### src/rtl/lcd_pkg.sv
// Shared types and constants for the HD44780 clock-display writer:
// FSM/byte-phase enums, LCD command bytes, timing lengths and line-1 ASCII glyphs.
package lcd_pkg;

    typedef enum logic [2:0] {
        ST_DELAY,
        ST_FUNC_SET,
        ST_DISP_ON,
        ST_ENTRY_MODE,
        ST_CLEAR,
        ST_WAIT_CLR,
        ST_LINE1,
        ST_LINE2
    } lcdState_t;

    typedef enum logic [1:0] {
        PH_SETUP,
        PH_PULSE,
        PH_HOLD
    } bytePhase_t;

    localparam logic [7:0] CMD_FUNC_SET   = 8'h38;
    localparam logic [7:0] CMD_DISP_ON    = 8'h0C;
    localparam logic [7:0] CMD_ENTRY_MODE = 8'h06;
    localparam logic [7:0] CMD_CLEAR      = 8'h01;
    localparam logic [7:0] CMD_LINE1_ADDR = 8'h80;
    localparam logic [7:0] CMD_LINE2_ADDR = 8'hC0;

    localparam logic [4:0] DELAY_CYCLES    = 5'd20;
    localparam logic [4:0] WAIT_CLR_CYCLES = 5'd2;
    localparam logic [4:0] LINE_BYTES      = 5'd16;

    localparam logic [7:0] ASC_T     = 8'h54;
    localparam logic [7:0] ASC_I     = 8'h49;
    localparam logic [7:0] ASC_M     = 8'h4D;
    localparam logic [7:0] ASC_E     = 8'h45;
    localparam logic [7:0] ASC_A     = 8'h41;
    localparam logic [7:0] ASC_P     = 8'h50;
    localparam logic [7:0] ASC_SPACE = 8'h20;
    localparam logic [7:0] ASC_COLON = 8'h3A;
    localparam logic [7:0] ASC_ZERO  = 8'h30;
    localparam logic [7:0] ASC_DASH  = 8'h2D;

endpackage

### src/rtl/lcd_clock_display_bin2ascii2.sv
// Combinational 7-bit binary to two ASCII digits; values of 100 or more show "--".
module bin2ascii2
    import lcd_pkg::*;
(
    input  logic [6:0] i_value,
    output logic [7:0] o_tens,
    output logic [7:0] o_units
);

    logic [6:0] w_tens;
    logic [6:0] w_units;

    always_comb begin
        w_tens  = i_value / 7'd10;
        w_units = i_value % 7'd10;
        if (i_value >= 7'd100) begin
            o_tens  = ASC_DASH;
            o_units = ASC_DASH;
        end else begin
            o_tens  = ASC_ZERO + {1'b0, w_tens};
            o_units = ASC_ZERO + {1'b0, w_units};
        end
    end

endmodule

### src/rtl/lcd_clock_display.sv
// 16x2 character-LCD writer: power-on init, then endless refresh of the time line and LINE2_DATA.
// Define LCD_24H_EN for "TIME    HH:MM:SS" (24-hour) instead of the AM/PM line.
module lcd_clock_display
    import lcd_pkg::*;
(
    input  logic         CLK,
    input  logic         RESET,
    input  logic         MERIDIEM,
    input  logic [6:0]   HOUR,
    input  logic [6:0]   MIN,
    input  logic [6:0]   SEC,
    input  logic [127:0] LINE2_DATA,
    output logic         LCD_E,
    output logic         LCD_RS,
    output logic         LCD_RW,
    output logic [7:0]   LCD_DATA,
    output logic         FRAME_DONE
);

    lcdState_t    r_state;
    bytePhase_t   r_phase;
    logic [4:0]   r_cnt;
    logic [6:0]   r_hour;
    logic [6:0]   r_min;
    logic [6:0]   r_sec;
    logic         r_mer;
    logic [127:0] r_line2;

    logic [6:0] w_hourVal;
    logic [7:0] w_hourTens, w_hourUnits;
    logic [7:0] w_minTens, w_minUnits;
    logic [7:0] w_secTens, w_secUnits;
    logic [7:0] w_merChar0, w_merChar1;
    logic [7:0] w_line1Char;
    logic [7:0] w_line2Char;

    bin2ascii2 u_hourDigits (.i_value(w_hourVal), .o_tens(w_hourTens), .o_units(w_hourUnits));
    bin2ascii2 u_minDigits  (.i_value(r_min),     .o_tens(w_minTens),  .o_units(w_minUnits));
    bin2ascii2 u_secDigits  (.i_value(r_sec),     .o_tens(w_secTens),  .o_units(w_secUnits));

    assign LCD_RW = 1'b0;

    // Raw hours of 100+ bypass the PM offset so they still render as "--".
    always_comb begin
`ifdef LCD_24H_EN
        w_hourVal  = (r_hour >= 7'd100) ? r_hour : r_hour + (r_mer ? 7'd12 : 7'd0);
        w_merChar0 = ASC_SPACE;
        w_merChar1 = ASC_SPACE;
`else
        w_hourVal  = r_hour;
        w_merChar0 = r_mer ? ASC_P : ASC_A;
        w_merChar1 = ASC_M;
`endif
    end

    always_comb begin
        w_line1Char = ASC_SPACE;
        case (r_cnt[3:0])
            4'd0:    w_line1Char = ASC_T;
            4'd1:    w_line1Char = ASC_I;
            4'd2:    w_line1Char = ASC_M;
            4'd3:    w_line1Char = ASC_E;
            4'd5:    w_line1Char = w_merChar0;
            4'd6:    w_line1Char = w_merChar1;
            4'd8:    w_line1Char = w_hourTens;
            4'd9:    w_line1Char = w_hourUnits;
            4'd10:   w_line1Char = ASC_COLON;
            4'd11:   w_line1Char = w_minTens;
            4'd12:   w_line1Char = w_minUnits;
            4'd13:   w_line1Char = ASC_COLON;
            4'd14:   w_line1Char = w_secTens;
            4'd15:   w_line1Char = w_secUnits;
            default: w_line1Char = ASC_SPACE;
        endcase
        w_line2Char = r_line2[{~r_cnt[3:0], 3'b000} +: 8];
    end

    // r_cnt is the delay counter in DELAY/WAIT_CLR and the byte index (0 = address) in LINE1/LINE2.
    always_ff @(posedge CLK or negedge RESET) begin
        if (!RESET) begin
            r_state    <= ST_DELAY;
            r_phase    <= PH_SETUP;
            r_cnt      <= 5'd0;
            r_hour     <= 7'd0;
            r_min      <= 7'd0;
            r_sec      <= 7'd0;
            r_mer      <= 1'b0;
            r_line2    <= '0;
            LCD_E      <= 1'b0;
            LCD_RS     <= 1'b0;
            LCD_DATA   <= 8'h00;
            FRAME_DONE <= 1'b0;
        end else begin
            FRAME_DONE <= 1'b0;
            case (r_state)
                ST_DELAY: begin
                    if (r_cnt == DELAY_CYCLES - 5'd1) begin
                        r_state  <= ST_FUNC_SET;
                        r_phase  <= PH_SETUP;
                        r_cnt    <= 5'd0;
                        LCD_RS   <= 1'b0;
                        LCD_DATA <= CMD_FUNC_SET;
                    end else begin
                        r_cnt <= r_cnt + 5'd1;
                    end
                end
                ST_WAIT_CLR: begin
                    if (r_cnt == WAIT_CLR_CYCLES - 5'd1) begin
                        r_state  <= ST_LINE1;
                        r_phase  <= PH_SETUP;
                        r_cnt    <= 5'd0;
                        LCD_RS   <= 1'b0;
                        LCD_DATA <= CMD_LINE1_ADDR;
                        r_hour   <= HOUR;
                        r_min    <= MIN;
                        r_sec    <= SEC;
                        r_mer    <= MERIDIEM;
                    end else begin
                        r_cnt <= r_cnt + 5'd1;
                    end
                end
                default: begin
                    case (r_phase)
                        PH_SETUP: begin
                            r_phase <= PH_PULSE;
                            LCD_E   <= 1'b1;
                        end
                        PH_PULSE: begin
                            r_phase <= PH_HOLD;
                            LCD_E   <= 1'b0;
                            if (r_state == ST_LINE2 && r_cnt == LINE_BYTES) begin
                                FRAME_DONE <= 1'b1;
                            end
                        end
                        default: begin
                            r_phase <= PH_SETUP;
                            case (r_state)
                                ST_FUNC_SET: begin
                                    r_state  <= ST_DISP_ON;
                                    LCD_DATA <= CMD_DISP_ON;
                                end
                                ST_DISP_ON: begin
                                    r_state  <= ST_ENTRY_MODE;
                                    LCD_DATA <= CMD_ENTRY_MODE;
                                end
                                ST_ENTRY_MODE: begin
                                    r_state  <= ST_CLEAR;
                                    LCD_DATA <= CMD_CLEAR;
                                end
                                ST_CLEAR: begin
                                    r_state <= ST_WAIT_CLR;
                                    r_cnt   <= 5'd0;
                                end
                                ST_LINE1: begin
                                    if (r_cnt == LINE_BYTES) begin
                                        r_state  <= ST_LINE2;
                                        r_cnt    <= 5'd0;
                                        LCD_RS   <= 1'b0;
                                        LCD_DATA <= CMD_LINE2_ADDR;
                                        r_line2  <= LINE2_DATA;
                                    end else begin
                                        r_cnt    <= r_cnt + 5'd1;
                                        LCD_RS   <= 1'b1;
                                        LCD_DATA <= w_line1Char;
                                    end
                                end
                                ST_LINE2: begin
                                    if (r_cnt == LINE_BYTES) begin
                                        r_state  <= ST_LINE1;
                                        r_cnt    <= 5'd0;
                                        LCD_RS   <= 1'b0;
                                        LCD_DATA <= CMD_LINE1_ADDR;
                                        r_hour   <= HOUR;
                                        r_min    <= MIN;
                                        r_sec    <= SEC;
                                        r_mer    <= MERIDIEM;
                                    end else begin
                                        r_cnt    <= r_cnt + 5'd1;
                                        LCD_RS   <= 1'b1;
                                        LCD_DATA <= w_line2Char;
                                    end
                                end
                                default: r_state <= ST_DELAY;
                            endcase
                        end
                    endcase
                end
            endcase
        end
    end

endmodule
### config.mk
export PLATFORM = ihp-sg13g2
export DESIGN_NAME = lcd_clock_display
export DESIGN_NICKNAME = d
export VERILOG_FILES = /design/src/rtl/lcd_pkg.sv /design/src/rtl/lcd_clock_display_bin2ascii2.sv /design/src/rtl/lcd_clock_display.sv
export SDC_FILE = /design/constraint.sdc
export NUM_CORES = 1
export LEC_CHECK = 0
export BUFFER_PORTS_ARGS = -buffer_cell sg13g2_buf_2
export CAP_MARGIN = 20
export CORE_MARGIN = 24
export CORE_UTILIZATION = 45
export DETAILED_ROUTE_END_ITERATION = 7
export HOLD_SLACK_MARGIN = 0.12
export PLACE_DENSITY = 0.69
export REMOVE_ABC_BUFFERS = 1
export SYNTH_ARGS = -nofsm -noshare
export SYNTH_HDL_FRONTEND = slang
export SYNTH_SLANG_ARGS = --single-unit
export TNS_END_PERCENT = 20
### constraint.sdc
create_clock -name CLK -period 2.05 [get_ports CLK]
set_clock_uncertainty 0.2 [all_clocks]
set_input_delay 0.41 -clock CLK [delete_from_list [all_inputs] [get_ports CLK]]
set_output_delay 0.41 -clock CLK [all_outputs]
set_load 0.05 [all_outputs]
### ihp-sg13g2_excerpts/config.mk
# From ihp-sg13g2/config.mk (excerpt)
# A value set with ?= is a default, which the design's own settings replace.
export DONT_USE_CELLS += \
sg13g2_lgcp_1 \
sg13g2_sighold \
sg13g2_slgcp_1 \
sg13g2_dfrbp_2
export IO_PLACER_V ?= Metal2
export IO_PLACER_H ?= Metal3
export CORE_MARGIN ?= 17.5
export PLACE_DENSITY ?= 0.65
export MIN_ROUTING_LAYER    ?= Metal2
export MAX_ROUTING_LAYER    ?= Metal5
### ihp-sg13g2_excerpts/tech.lef
# From ihp-sg13g2/lef/sg13g2_tech.lef (excerpt)
LAYER Metal2
  TYPE ROUTING ;
  DIRECTION VERTICAL ;
  PITCH 0.48 ;
  WIDTH 0.20 ;
END Metal2
LAYER Metal3
  TYPE ROUTING ;
  DIRECTION HORIZONTAL ;
  PITCH 0.42 ;
  WIDTH 0.20 ;
END Metal3
LAYER Metal4
  TYPE ROUTING ;
  DIRECTION VERTICAL ;
  PITCH 0.48 ;
  WIDTH 0.20 ;
END Metal4
LAYER Metal5
  TYPE ROUTING ;
  DIRECTION HORIZONTAL ;
  PITCH 0.42 ;
  WIDTH 0.20 ;
END Metal5
# From ihp-sg13g2/lef/sg13g2_stdcell.lef (excerpt)
SITE CoreSite
  CLASS CORE ;
  SIZE 0.48 BY 3.78 ;
END CoreSite
### ihp-sg13g2_excerpts/setRC.tcl
# From ihp-sg13g2/setRC.tcl (excerpt)
# Resistance in kohm and capacitance in pF, per um of wire. Final timing uses extracted values instead.
set_layer_rc -layer Metal2 -resistance 2.53519E-03 -capacitance 1.69121E-04
set_layer_rc -layer Metal3 -resistance 1.54329E-03 -capacitance 1.82832E-04
set_layer_rc -layer Metal4 -resistance 6.31424E-04 -capacitance 1.66454E-04
set_layer_rc -layer Metal5 -resistance 6.84051E-04 -capacitance 8.57431E-05
set_wire_rc -signal -resistance 2.07259E-03 -capacitance 1.73072E-04
set_wire_rc -clock -resistance 2.48603E-03 -capacitance 1.44812E-04
### ihp-sg13g2_excerpts/cells.lib
/* Parts of the Liberty data used for synthesis and timing (excerpt, values as in the source).
   Cells: for some kinds of gate, the type with the most total area after synthesis. It also covers
   part of the worst setup path after synthesis. Delay tables are given for some arcs of that path.
   Everything else is left out. */
/* ihp-sg13g2/lib/sg13g2_stdcell_typ_1p20V_25C.lib */
library (sg13g2_stdcell_typ_1p20V_25C) {
  delay_model : table_lookup;
  capacitive_load_unit (1,pf);
  leakage_power_unit : "1pW";
  time_unit : "1ns";
  voltage_unit : "1V";
  nom_temperature : 25;
  nom_voltage : 1.2;
  operating_conditions (sg13g2_stdcell_typ_1p20V_25C) {
    process : 1;
    temperature : 25;
    voltage : 1.2;
  }
  lu_table_template (TIMING_DELAY_7x7ds1) {
    variable_1 : input_net_transition;
    variable_2 : total_output_net_capacitance;
  }
  cell (sg13g2_buf_16) {
    area : 45.36;
    cell_leakage_power : 1385.39;
    pin (X) {
      direction : "output";
      function : "A";
      timing () {
        related_pin : "A";
        timing_sense : positive_unate;
        timing_type : combinational;
        cell_rise (TIMING_DELAY_7x7ds1) {
          index_1 ("0.0186, 0.0966, 0.174, 0.3294, 0.6408, 1.263, 2.5074");
          index_2 ("0.001, 0.3744, 0.624, 1.0368, 1.728, 2.88, 4.8");
          values ( \
            "0.0559696, 0.129942, 0.174003, 0.246122, 0.366899, 0.567565, 0.901839", \
            "0.09361, 0.168776, 0.212744, 0.284899, 0.405533, 0.606663, 0.940961", \
            "0.118026, 0.195208, 0.238981, 0.311206, 0.431669, 0.632459, 0.966917", \
            "0.153532, 0.234971, 0.278392, 0.350112, 0.470125, 0.670778, 1.00496", \
            "0.20233, 0.294003, 0.336776, 0.408536, 0.527923, 0.72739, 1.06152", \
            "0.267844, 0.375442, 0.419163, 0.490642, 0.60992, 0.808407, 1.14129", \
            "0.357741, 0.487835, 0.534002, 0.609052, 0.728364, 0.926306, 1.25873" \
          );
        }
      }
    }
    pin (A) {
      direction : "input";
      capacitance : 0.0170499;
    }
  }
  cell (sg13g2_dfrbpq_1) {
    area : 48.9888;
    cell_leakage_power : 510.516;
    pin (Q) {
      direction : "output";
      function : "IQ";
    }
    pin (CLK) {
      direction : "input";
      capacitance : 0.00276968;
    }
    pin (D) {
      direction : "input";
      capacitance : 0.00141962;
    }
    pin (RESET_B) {
      direction : "input";
      capacitance : 0.00508666;
    }
    ff (IQ,IQN) {
      clear : "RESET_B'";
      clocked_on : "CLK";
      next_state : "D";
    }
  }
  cell (sg13g2_mux2_1) {
    area : 18.144;
    cell_leakage_power : 246.339;
    pin (X) {
      direction : "output";
      function : "(!S*A0)+(S*A1)";
    }
    pin (A0) {
      direction : "input";
      capacitance : 0.00278055;
    }
    pin (A1) {
      direction : "input";
      capacitance : 0.00288461;
    }
    pin (S) {
      direction : "input";
      capacitance : 0.00505031;
    }
  }
  cell (sg13g2_nor3_2) {
    area : 16.3296;
    pin (Y) {
      direction : "output";
      function : "!(A+B+C)";
      timing () {
        related_pin : "B";
        timing_sense : negative_unate;
        timing_type : combinational;
        cell_rise (TIMING_DELAY_7x7ds1) {
          index_1 ("0.0186, 0.0966, 0.174, 0.3294, 0.6408, 1.263, 2.5074");
          index_2 ("0.001, 0.0468, 0.078, 0.1296, 0.216, 0.36, 0.6");
          values ( \
            "0.0646975, 0.269395, 0.406645, 0.633352, 1.01275, 1.64505, 2.69874", \
            "0.0892436, 0.298488, 0.43628, 0.663492, 1.04352, 1.67575, 2.72967", \
            "0.103805, 0.324675, 0.46273, 0.689967, 1.07028, 1.70316, 2.75697", \
            "0.121817, 0.374676, 0.516109, 0.744561, 1.12484, 1.75806, 2.81241", \
            "0.144463, 0.459076, 0.61494, 0.853322, 1.23753, 1.87139, 2.92623", \
            "0.178861, 0.584793, 0.771326, 1.04058, 1.44919, 2.09473, 3.1501", \
            "0.233236, 0.762208, 1.00207, 1.33103, 1.8054, 2.50736, 3.5984" \
          );
        }
      }
    }
    pin (A) {
      direction : "input";
      capacitance : 0.00575969;
    }
    pin (B) {
      direction : "input";
      capacitance : 0.0057518;
    }
    pin (C) {
      direction : "input";
      capacitance : 0.00557185;
    }
  }
  cell (sg13g2_o21ai_1) {
    area : 9.072;
    cell_leakage_power : 126.64;
    pin (Y) {
      direction : "output";
      function : "!((A1+A2)*B1)";
    }
    pin (A1) {
      direction : "input";
      capacitance : 0.00337155;
    }
    pin (A2) {
      direction : "input";
      capacitance : 0.0033406;
    }
    pin (B1) {
      direction : "input";
      capacitance : 0.00320963;
    }
  }
}
Word-level counts from Yosys, hierarchy flattened. Cells that the tools add are included.

Output and inout bits: 12. Logic and storage cells: 148. Bits in read-only memories: 0. Memories kept: 0. Flip-flop bits (word level): 171. Bits of input ports: 152. Bits in writable memories: 0. Latch bits: 0.

Bitwise logic cells: 4. Reduce and logical (&&, ||, !) cells: 23. Eq/ne operators: 30. $lt $le $gt $ge: 3. Divide/modulo/power cells: 6. $add $sub $neg: 7. Muxes and demuxes: 62. Shifts and indexed selects: 1. Multiply operators: 0.

Operators with widths (count): 128-bit by 8-bit indexed part select with 8-bit output (1); 8-bit one-hot mux with 12 select lines (1); 8-bit two-way mux (11); 7-bit two-way mux (12); 6-bit by 7-bit adder with 8-bit output (first input constant) (6); 7-bit one-hot mux with 2 select lines (3); 8-bit one-hot mux with 5 select lines (1); 4-bit equality test (second input constant) (8); 5-bit two-way mux (5); 7-bit by 4-bit divider with 7-bit output (second input constant) (3); 7-bit greater-or-equal comparator (second input constant) (3); 7-bit by 4-bit remainder unit with 7-bit output (second input constant) (3); 5-bit one-hot mux with 2 select lines (2); 3-bit one-hot mux with 6 select lines (1); 8-bit one-hot mux with 2 select lines (1); 3-bit two-way mux (5); 3-bit equality test (second input constant) (4); 1-bit two-way mux (12); 4-bit AND reduction (3); 5-bit equality test (second input constant) (2); 5-bit AND reduction (2); 2-bit OR reduction (5); 4-bit by 2-bit equality test with 1-bit output (second input constant) (2); 4-bit by 3-bit equality test with 1-bit output (second input constant) (2); 26 further kinds (38).

Longest topological paths before layout.
Word-level depth: 8. Gate-level depth with buffers: 10. Gate-level depth less buffers: 7.

Hierarchy. Synthesis repeated with hierarchy kept, for this count alone.

Cells, all modules: 952. Area, all modules: 19296.6 µm².

By module, submodules not included: lcd_clock_display (times used 1, area each 15889.9 µm², cells an instance 652); bin2ascii2 (times used 3, area each 1135.5 µm², cells an instance 100).

Worst setup path after synthesis. OpenSTA, ideal clock, no wires.

Kind: register to register. From: register r_cnt[2]. To: register r_line2[100]. Slack: 553 ps. Data required time: 1728 ps. Setup time: 122 ps. Stages on the path, launching flop included: 8. Arrival time: 1176 ps. Path buffers: 3. Path through: dfrbpq_1 -> buf_16 -> nor2_2 -> nand3_1 -> nor3_2 -> buf_16 -> buf_16 -> mux2_1.

Longest elaborated chain between the ends: 2.

RTL lines: start, declared (line lcd_clock_display.sv:22) `logic [4:0] r_cnt;`; start signal, assigned (line lcd_clock_display.sv:104) `r_cnt <= r_cnt + 5'd1;`; start signal, assigned (line lcd_clock_display.sv:119) `r_cnt <= r_cnt + 5'd1;`; start signal, assigned (line lcd_clock_display.sv:162) `r_cnt <= r_cnt + 5'd1;`; 5-bit equality test (line lcd_clock_display.sv:155) `if (r_cnt == LINE_BYTES) begin`; 4-bit AND reduction (no source line); end signal, assigned (line lcd_clock_display.sv:88) `r_line2 <= '0;`; end signal, assigned (line lcd_clock_display.sv:160) `r_line2 <= LINE2_DATA;`; end, declared (line lcd_clock_display.sv:27) `logic [127:0] r_line2;`.

No other way between the ends. A chain may end at the register's enable or synchronous reset.

Final worst setup path.
From: register r_state[1]. To: register r_line2[73].

Longest elaborated chain between the ends: 4. Elaborated cells between the ends (all ways): 6.

RTL lines: start, declared (line lcd_clock_display.sv:20) `lcdState_t r_state;`; start signal, assigned (line lcd_clock_display.sv:81) `r_state <= ST_DELAY;`; start signal, assigned (line lcd_clock_display.sv:98) `r_state <= ST_FUNC_SET;`; start signal, assigned (line lcd_clock_display.sv:109) `r_state <= ST_LINE1;`; 3-bit equality test or 3-bit zero test (tied branches) (line lcd_clock_display.sv:95) `case (r_state)`; 2-bit OR reduction (no source line); 1-bit inverter (no source line); 4-bit AND reduction (no source line) (*).

Every way passes the cells marked *; elsewhere a longest branch is shown, timed or not.

Use of the excerpt's cells after synthesis.
Instances and area: dfrbpq_1 (count 171, area of all instances 8377.1 µm²); mux2_1 (count 137, area of all instances 2485.7 µm²); o21ai_1 (count 81, area of all instances 734.8 µm²); buf_16 (count 14, area of all instances 635.0 µm²); nor3_2 (count 1, area of all instances 16.3 µm²); other types (31) (count 483, area of all instances 5543.8 µm²); all cells (count 887, area of all instances 17792.8 µm²).

Worst setup path after synthesis, arc by arc. OpenSTA, ideal clock, no wires.

Kind: register to register. Launch clock arrival: 0.0000 ns.

Arcs: dfrbpq_1 (pins CLK -> Q, edges rise -> fall, input slew 0.0000 ns, fanout 1, load capacitance 0.0168 pF, arc delay 0.1839 ns, arrival at the output 0.1839 ns); buf_16 (pins A -> X, edges fall -> fall, input slew 0.0597 ns, fanout 7, load capacitance 0.0216 pF, arc delay 0.0863 ns, arrival at the output 0.2702 ns); nor2_2 (pins A -> Y, edges fall -> rise, input slew 0.0215 ns, fanout 9, load capacitance 0.0274 pF, arc delay 0.1188 ns, arrival at the output 0.3891 ns); nand3_1 (pins C -> Y, edges rise -> fall, input slew 0.1292 ns, fanout 4, load capacitance 0.0145 pF, arc delay 0.1773 ns, arrival at the output 0.5664 ns); nor3_2 (pins B -> Y, edges fall -> rise, input slew 0.1472 ns, fanout 2, load capacitance 0.0260 pF, arc delay 0.2174 ns, arrival at the output 0.7837 ns); buf_16 (pins A -> X, edges rise -> rise, input slew 0.2036 ns, fanout 10, load capacitance 0.1734 pF, arc delay 0.1608 ns, arrival at the output 0.9445 ns); buf_16 (pins A -> X, edges rise -> rise, input slew 0.0625 ns, fanout 10, load capacitance 0.0510 pF, arc delay 0.0871 ns, arrival at the output 1.0316 ns); mux2_1 (pins S -> X, edges rise -> fall, input slew 0.0285 ns, fanout 1, load capacitance 0.0014 pF, arc delay 0.1441 ns, arrival at the output 1.1758 ns).

Arrival time: 1.1758 ns. Data required time: 1.7284 ns. Slack: 0.5526 ns.

==> summary.md <==
| Metric | Value |
|---|---|
| Worst Setup End Kind | flip-flop |
| Synth Area per Inst | 20.06 um^2 |
| # diodes | 0 |
| Post-Synthesis Cells | 887 |
| Num CTS Buffers | 49 |
| Rel. slew slack | 0.8591 |
| Status | complete, but fails checks |
| Pins Over Slew Limit | 0 |
| Core Area | 38310 um^2 |
| Die Y | 246.9 um |
| Final ANT Viol Nets | 0 |
| Hold_ws | 0.1168 ns |
| Post-synth top area cell | dfrbpq_1 |
| FF-to-FF Start | r_state[1] |
| Row count | 51 |
| Initial DRC Count | 518 |
| Final Power | 8.507 mW |
| Layout cell share with drive strength beyond 1 | 0.1846 |
| Nets@finish | 1470 |
| Most common cell after layout, fill and taps aside | buf_2 |
| Commonest non-fill, non-tap cells in the layout | 178 x buf_2, 171 x dfrbpq_1, 169 x dlygate4sd3_1 |
| Synth Register Bits | 171 |
| Crit share post-route | 0.8918 |
| Leakage | 1135 nW |
| Setup violations, final | 0 |
| Die area | 60930 um^2 |
| Global-route usage over all layers | 0.09279 |
| Unrepaired setup endpoints after global routing | no |
| Post-CTS sizing | 0 |
| R2R Setup Slk | 0.22 ns |
| CTS tree | done |
| Max Clock Freq | 0.5470 GHz |
| Wire per inst | 32.54 um |
| Well Taps | 0 |
| Clock insertion delay at the later pin of the skew report | 0.38 ns |
| Setup TNS | 0 ns |
| Least-Margin Pin Slew | 0.3532 ns |
| Vias in the first global route | 8824 |
| Reg clk slew, reported paths | 0.03 ns |
| Critical path required time | 2.10 ns |
| Max Fanout on Critical Path | 8 |
| Vias per cell | 6.369 |
| Max cap viols | 0 |
| Root Driver | buf_8 |
| Warnings from Yosys | 1 |
| Synth Cell Area | 17790 um^2 |
| Worst-case clock buffer depth | 3 |
| Yosys top cell area share | 0.4708 |
| Cell variety after synth | 36 |
| Num ports | 164 |
| Starting Density | 0.4645 |
| VDD IR max | 0.007304 V |
| Crit path time final | 1.828 ns |
| Dpl hpwl | 29600 um |
| Gr ovfl total | 0 |
| H-tree levels | 5 |
| Top cells by area, synth | dfrbpq_1 47%, mux2_1 14%, mux4_1 7.9% |
| Final hold violations | 0 |
| Reg-to-Reg End | r_line2[73] |
| First-pass GRT wire length | 65070 um |
| Worst Reg-to-Reg Cells | 7 |
| Hold endpoint | r_line2[78] |
| Pwr dens | 363.2 nW/um^2 |
| Drt first pass iters | 4 |
| Hold_sp | r_line2[78] |
| Number of clock sinks | 171 |
| Area grow syn2layout | 31.62% |
| Pins over their fanout limit | 1 |
| Final Wtd Congestion | 0.5593 |
| Port Buf Inserts | 162 |
| Vias | 8452 |
| Largest net degree at the start of global routing | 17 |
| Critical Path AT | 1.88 ns |
| Crit Path Class | reg2reg |
| HP Class | reg2reg |
| Violated checks | max-fanout violations |
| Initial antenna violation count | 0 |
| Post-synthesis sequential area ratio | 0.4708 |
| DRC viols | 0 |
| Hold depth | 1 |
| CP startpoint kind | flip-flop |
| Die X | 246.9 um |
| Routed WL | 43180 um |
==> Yosys cell counts (all sizes together) <==
cell	number
a21oi	36
nor4	18
or3	2
a22oi	27
or2	6
buf	82
or4	1
nor2	55
a221oi	14
nor2b	29
and2	10
nand2b	17
mux4	37
and4	3
nand3	18
xor2	1
nand3b	6
xnor2	10
a21o	8
nand2	56
inv	27
o21ai	81
dfrbpq	171
mux2	137
tielo	1
nand4	4
nor3	28
and3	2
==> final cells by class <==
type / instances / area, um^2
fillers: 1842 / 14890
clock buffers: 49 / 1504
flip-flops and latches: 171 / 8377
inverters: 27 / 147.0
multi-input cells: 606 / 7949
tie cells: 1 / 7.258
clock inverters: 11 / 59.88
repair buffers: 462 / 5376
==> worst max-delay path: stages (launching register included) <==
cell and delay [ns]:
dfrbpq_1 0.25, nand2_1 0.12, nand2b_1 0.18, nor3_2 0.13, buf_1 0.17, buf_8 0.12
mux2_1 0.15, dlygate4sd3_1 0.38
==> registers in the layout, summed over array words and instances (netlist names), 2 cells and up <==
signal	cells
r_hour	7
r_line2	128
r_phase	2
LCD_DATA	8
r_state	3
r_sec	7
r_cnt	5
r_min	7
==> metrics by stage <==
stage	setup WS (ns)	instance area, um^2	cells	utilization
floorplan	-2.965	16480	805	-
global placement	0.3046	19070	1095	0.4979
detailed placement	0.2718	19070	1095	0.4979
CTS	0.01287	23400	1324	0.6107
global route	0.1066	23420	1327	0.6113
finish	0.2218	23420	1327	0.6113
==> worst max-delay path by stage <==
| stage | end | cells after the start | start |
|---|---|---|---|
| after floorplan | r_line2[0] | 4 | r_cnt[0] |
| after global placement | LCD_DATA[7] | 7 | r_cnt[1] |
| after detailed placement | LCD_DATA[7] | 7 | r_cnt[1] |
| after CTS | r_line2[30] | 6 | r_cnt[2] |
| after global routing | r_line2[73] | 7 | r_state[1] |
| final | r_line2[73] | 7 | r_state[1] |
==> timing repair <==
action,CTS,global route
setup buffers,0,3
hold buffers,169,0
setup endpoints to repair,0,2
hold endpoints to repair,156,0
==> metal layers <==
layer | routed length [um] | part of all wire | up-vias | global-route usage
Metal5 | 11 | 0.00025 | - | 0
Metal4 | 1616 | 0.037 | 4 | 0.004647
Metal3 | 18810 | 0.44 | 229 | 0.1440
Metal1 | - | - | 4253 | -
Metal2 | 22740 | 0.53 | 3966 | 0.2320
==> power by group <==
group          internal [mW]  switching, mW  total [mW]
clock network           2.33           1.13        3.46
logic                  0.305          0.219       0.524
registers               4.50         0.0193        4.52
total                   7.14           1.37        8.51
==> logic make-up (layout without fill, tap and decap cells) <==
group / Yosys count / after routing / synth area share
flip-flops: 171 / 171 / 0.4708
multiplexers: 174 / 174 / 0.2189
AO/OA/AOI/OAI: 166 / 166 / 0.09355
other: 1 / 1 / 0.0004079
buffers and inverters: 109 / 549 / 0.08209
XOR/XNOR: 11 / 11 / 0.008974
AND/OR/NAND/NOR: 255 / 255 / 0.1252
No activity file was read; power rests on OpenSTA's default activity.
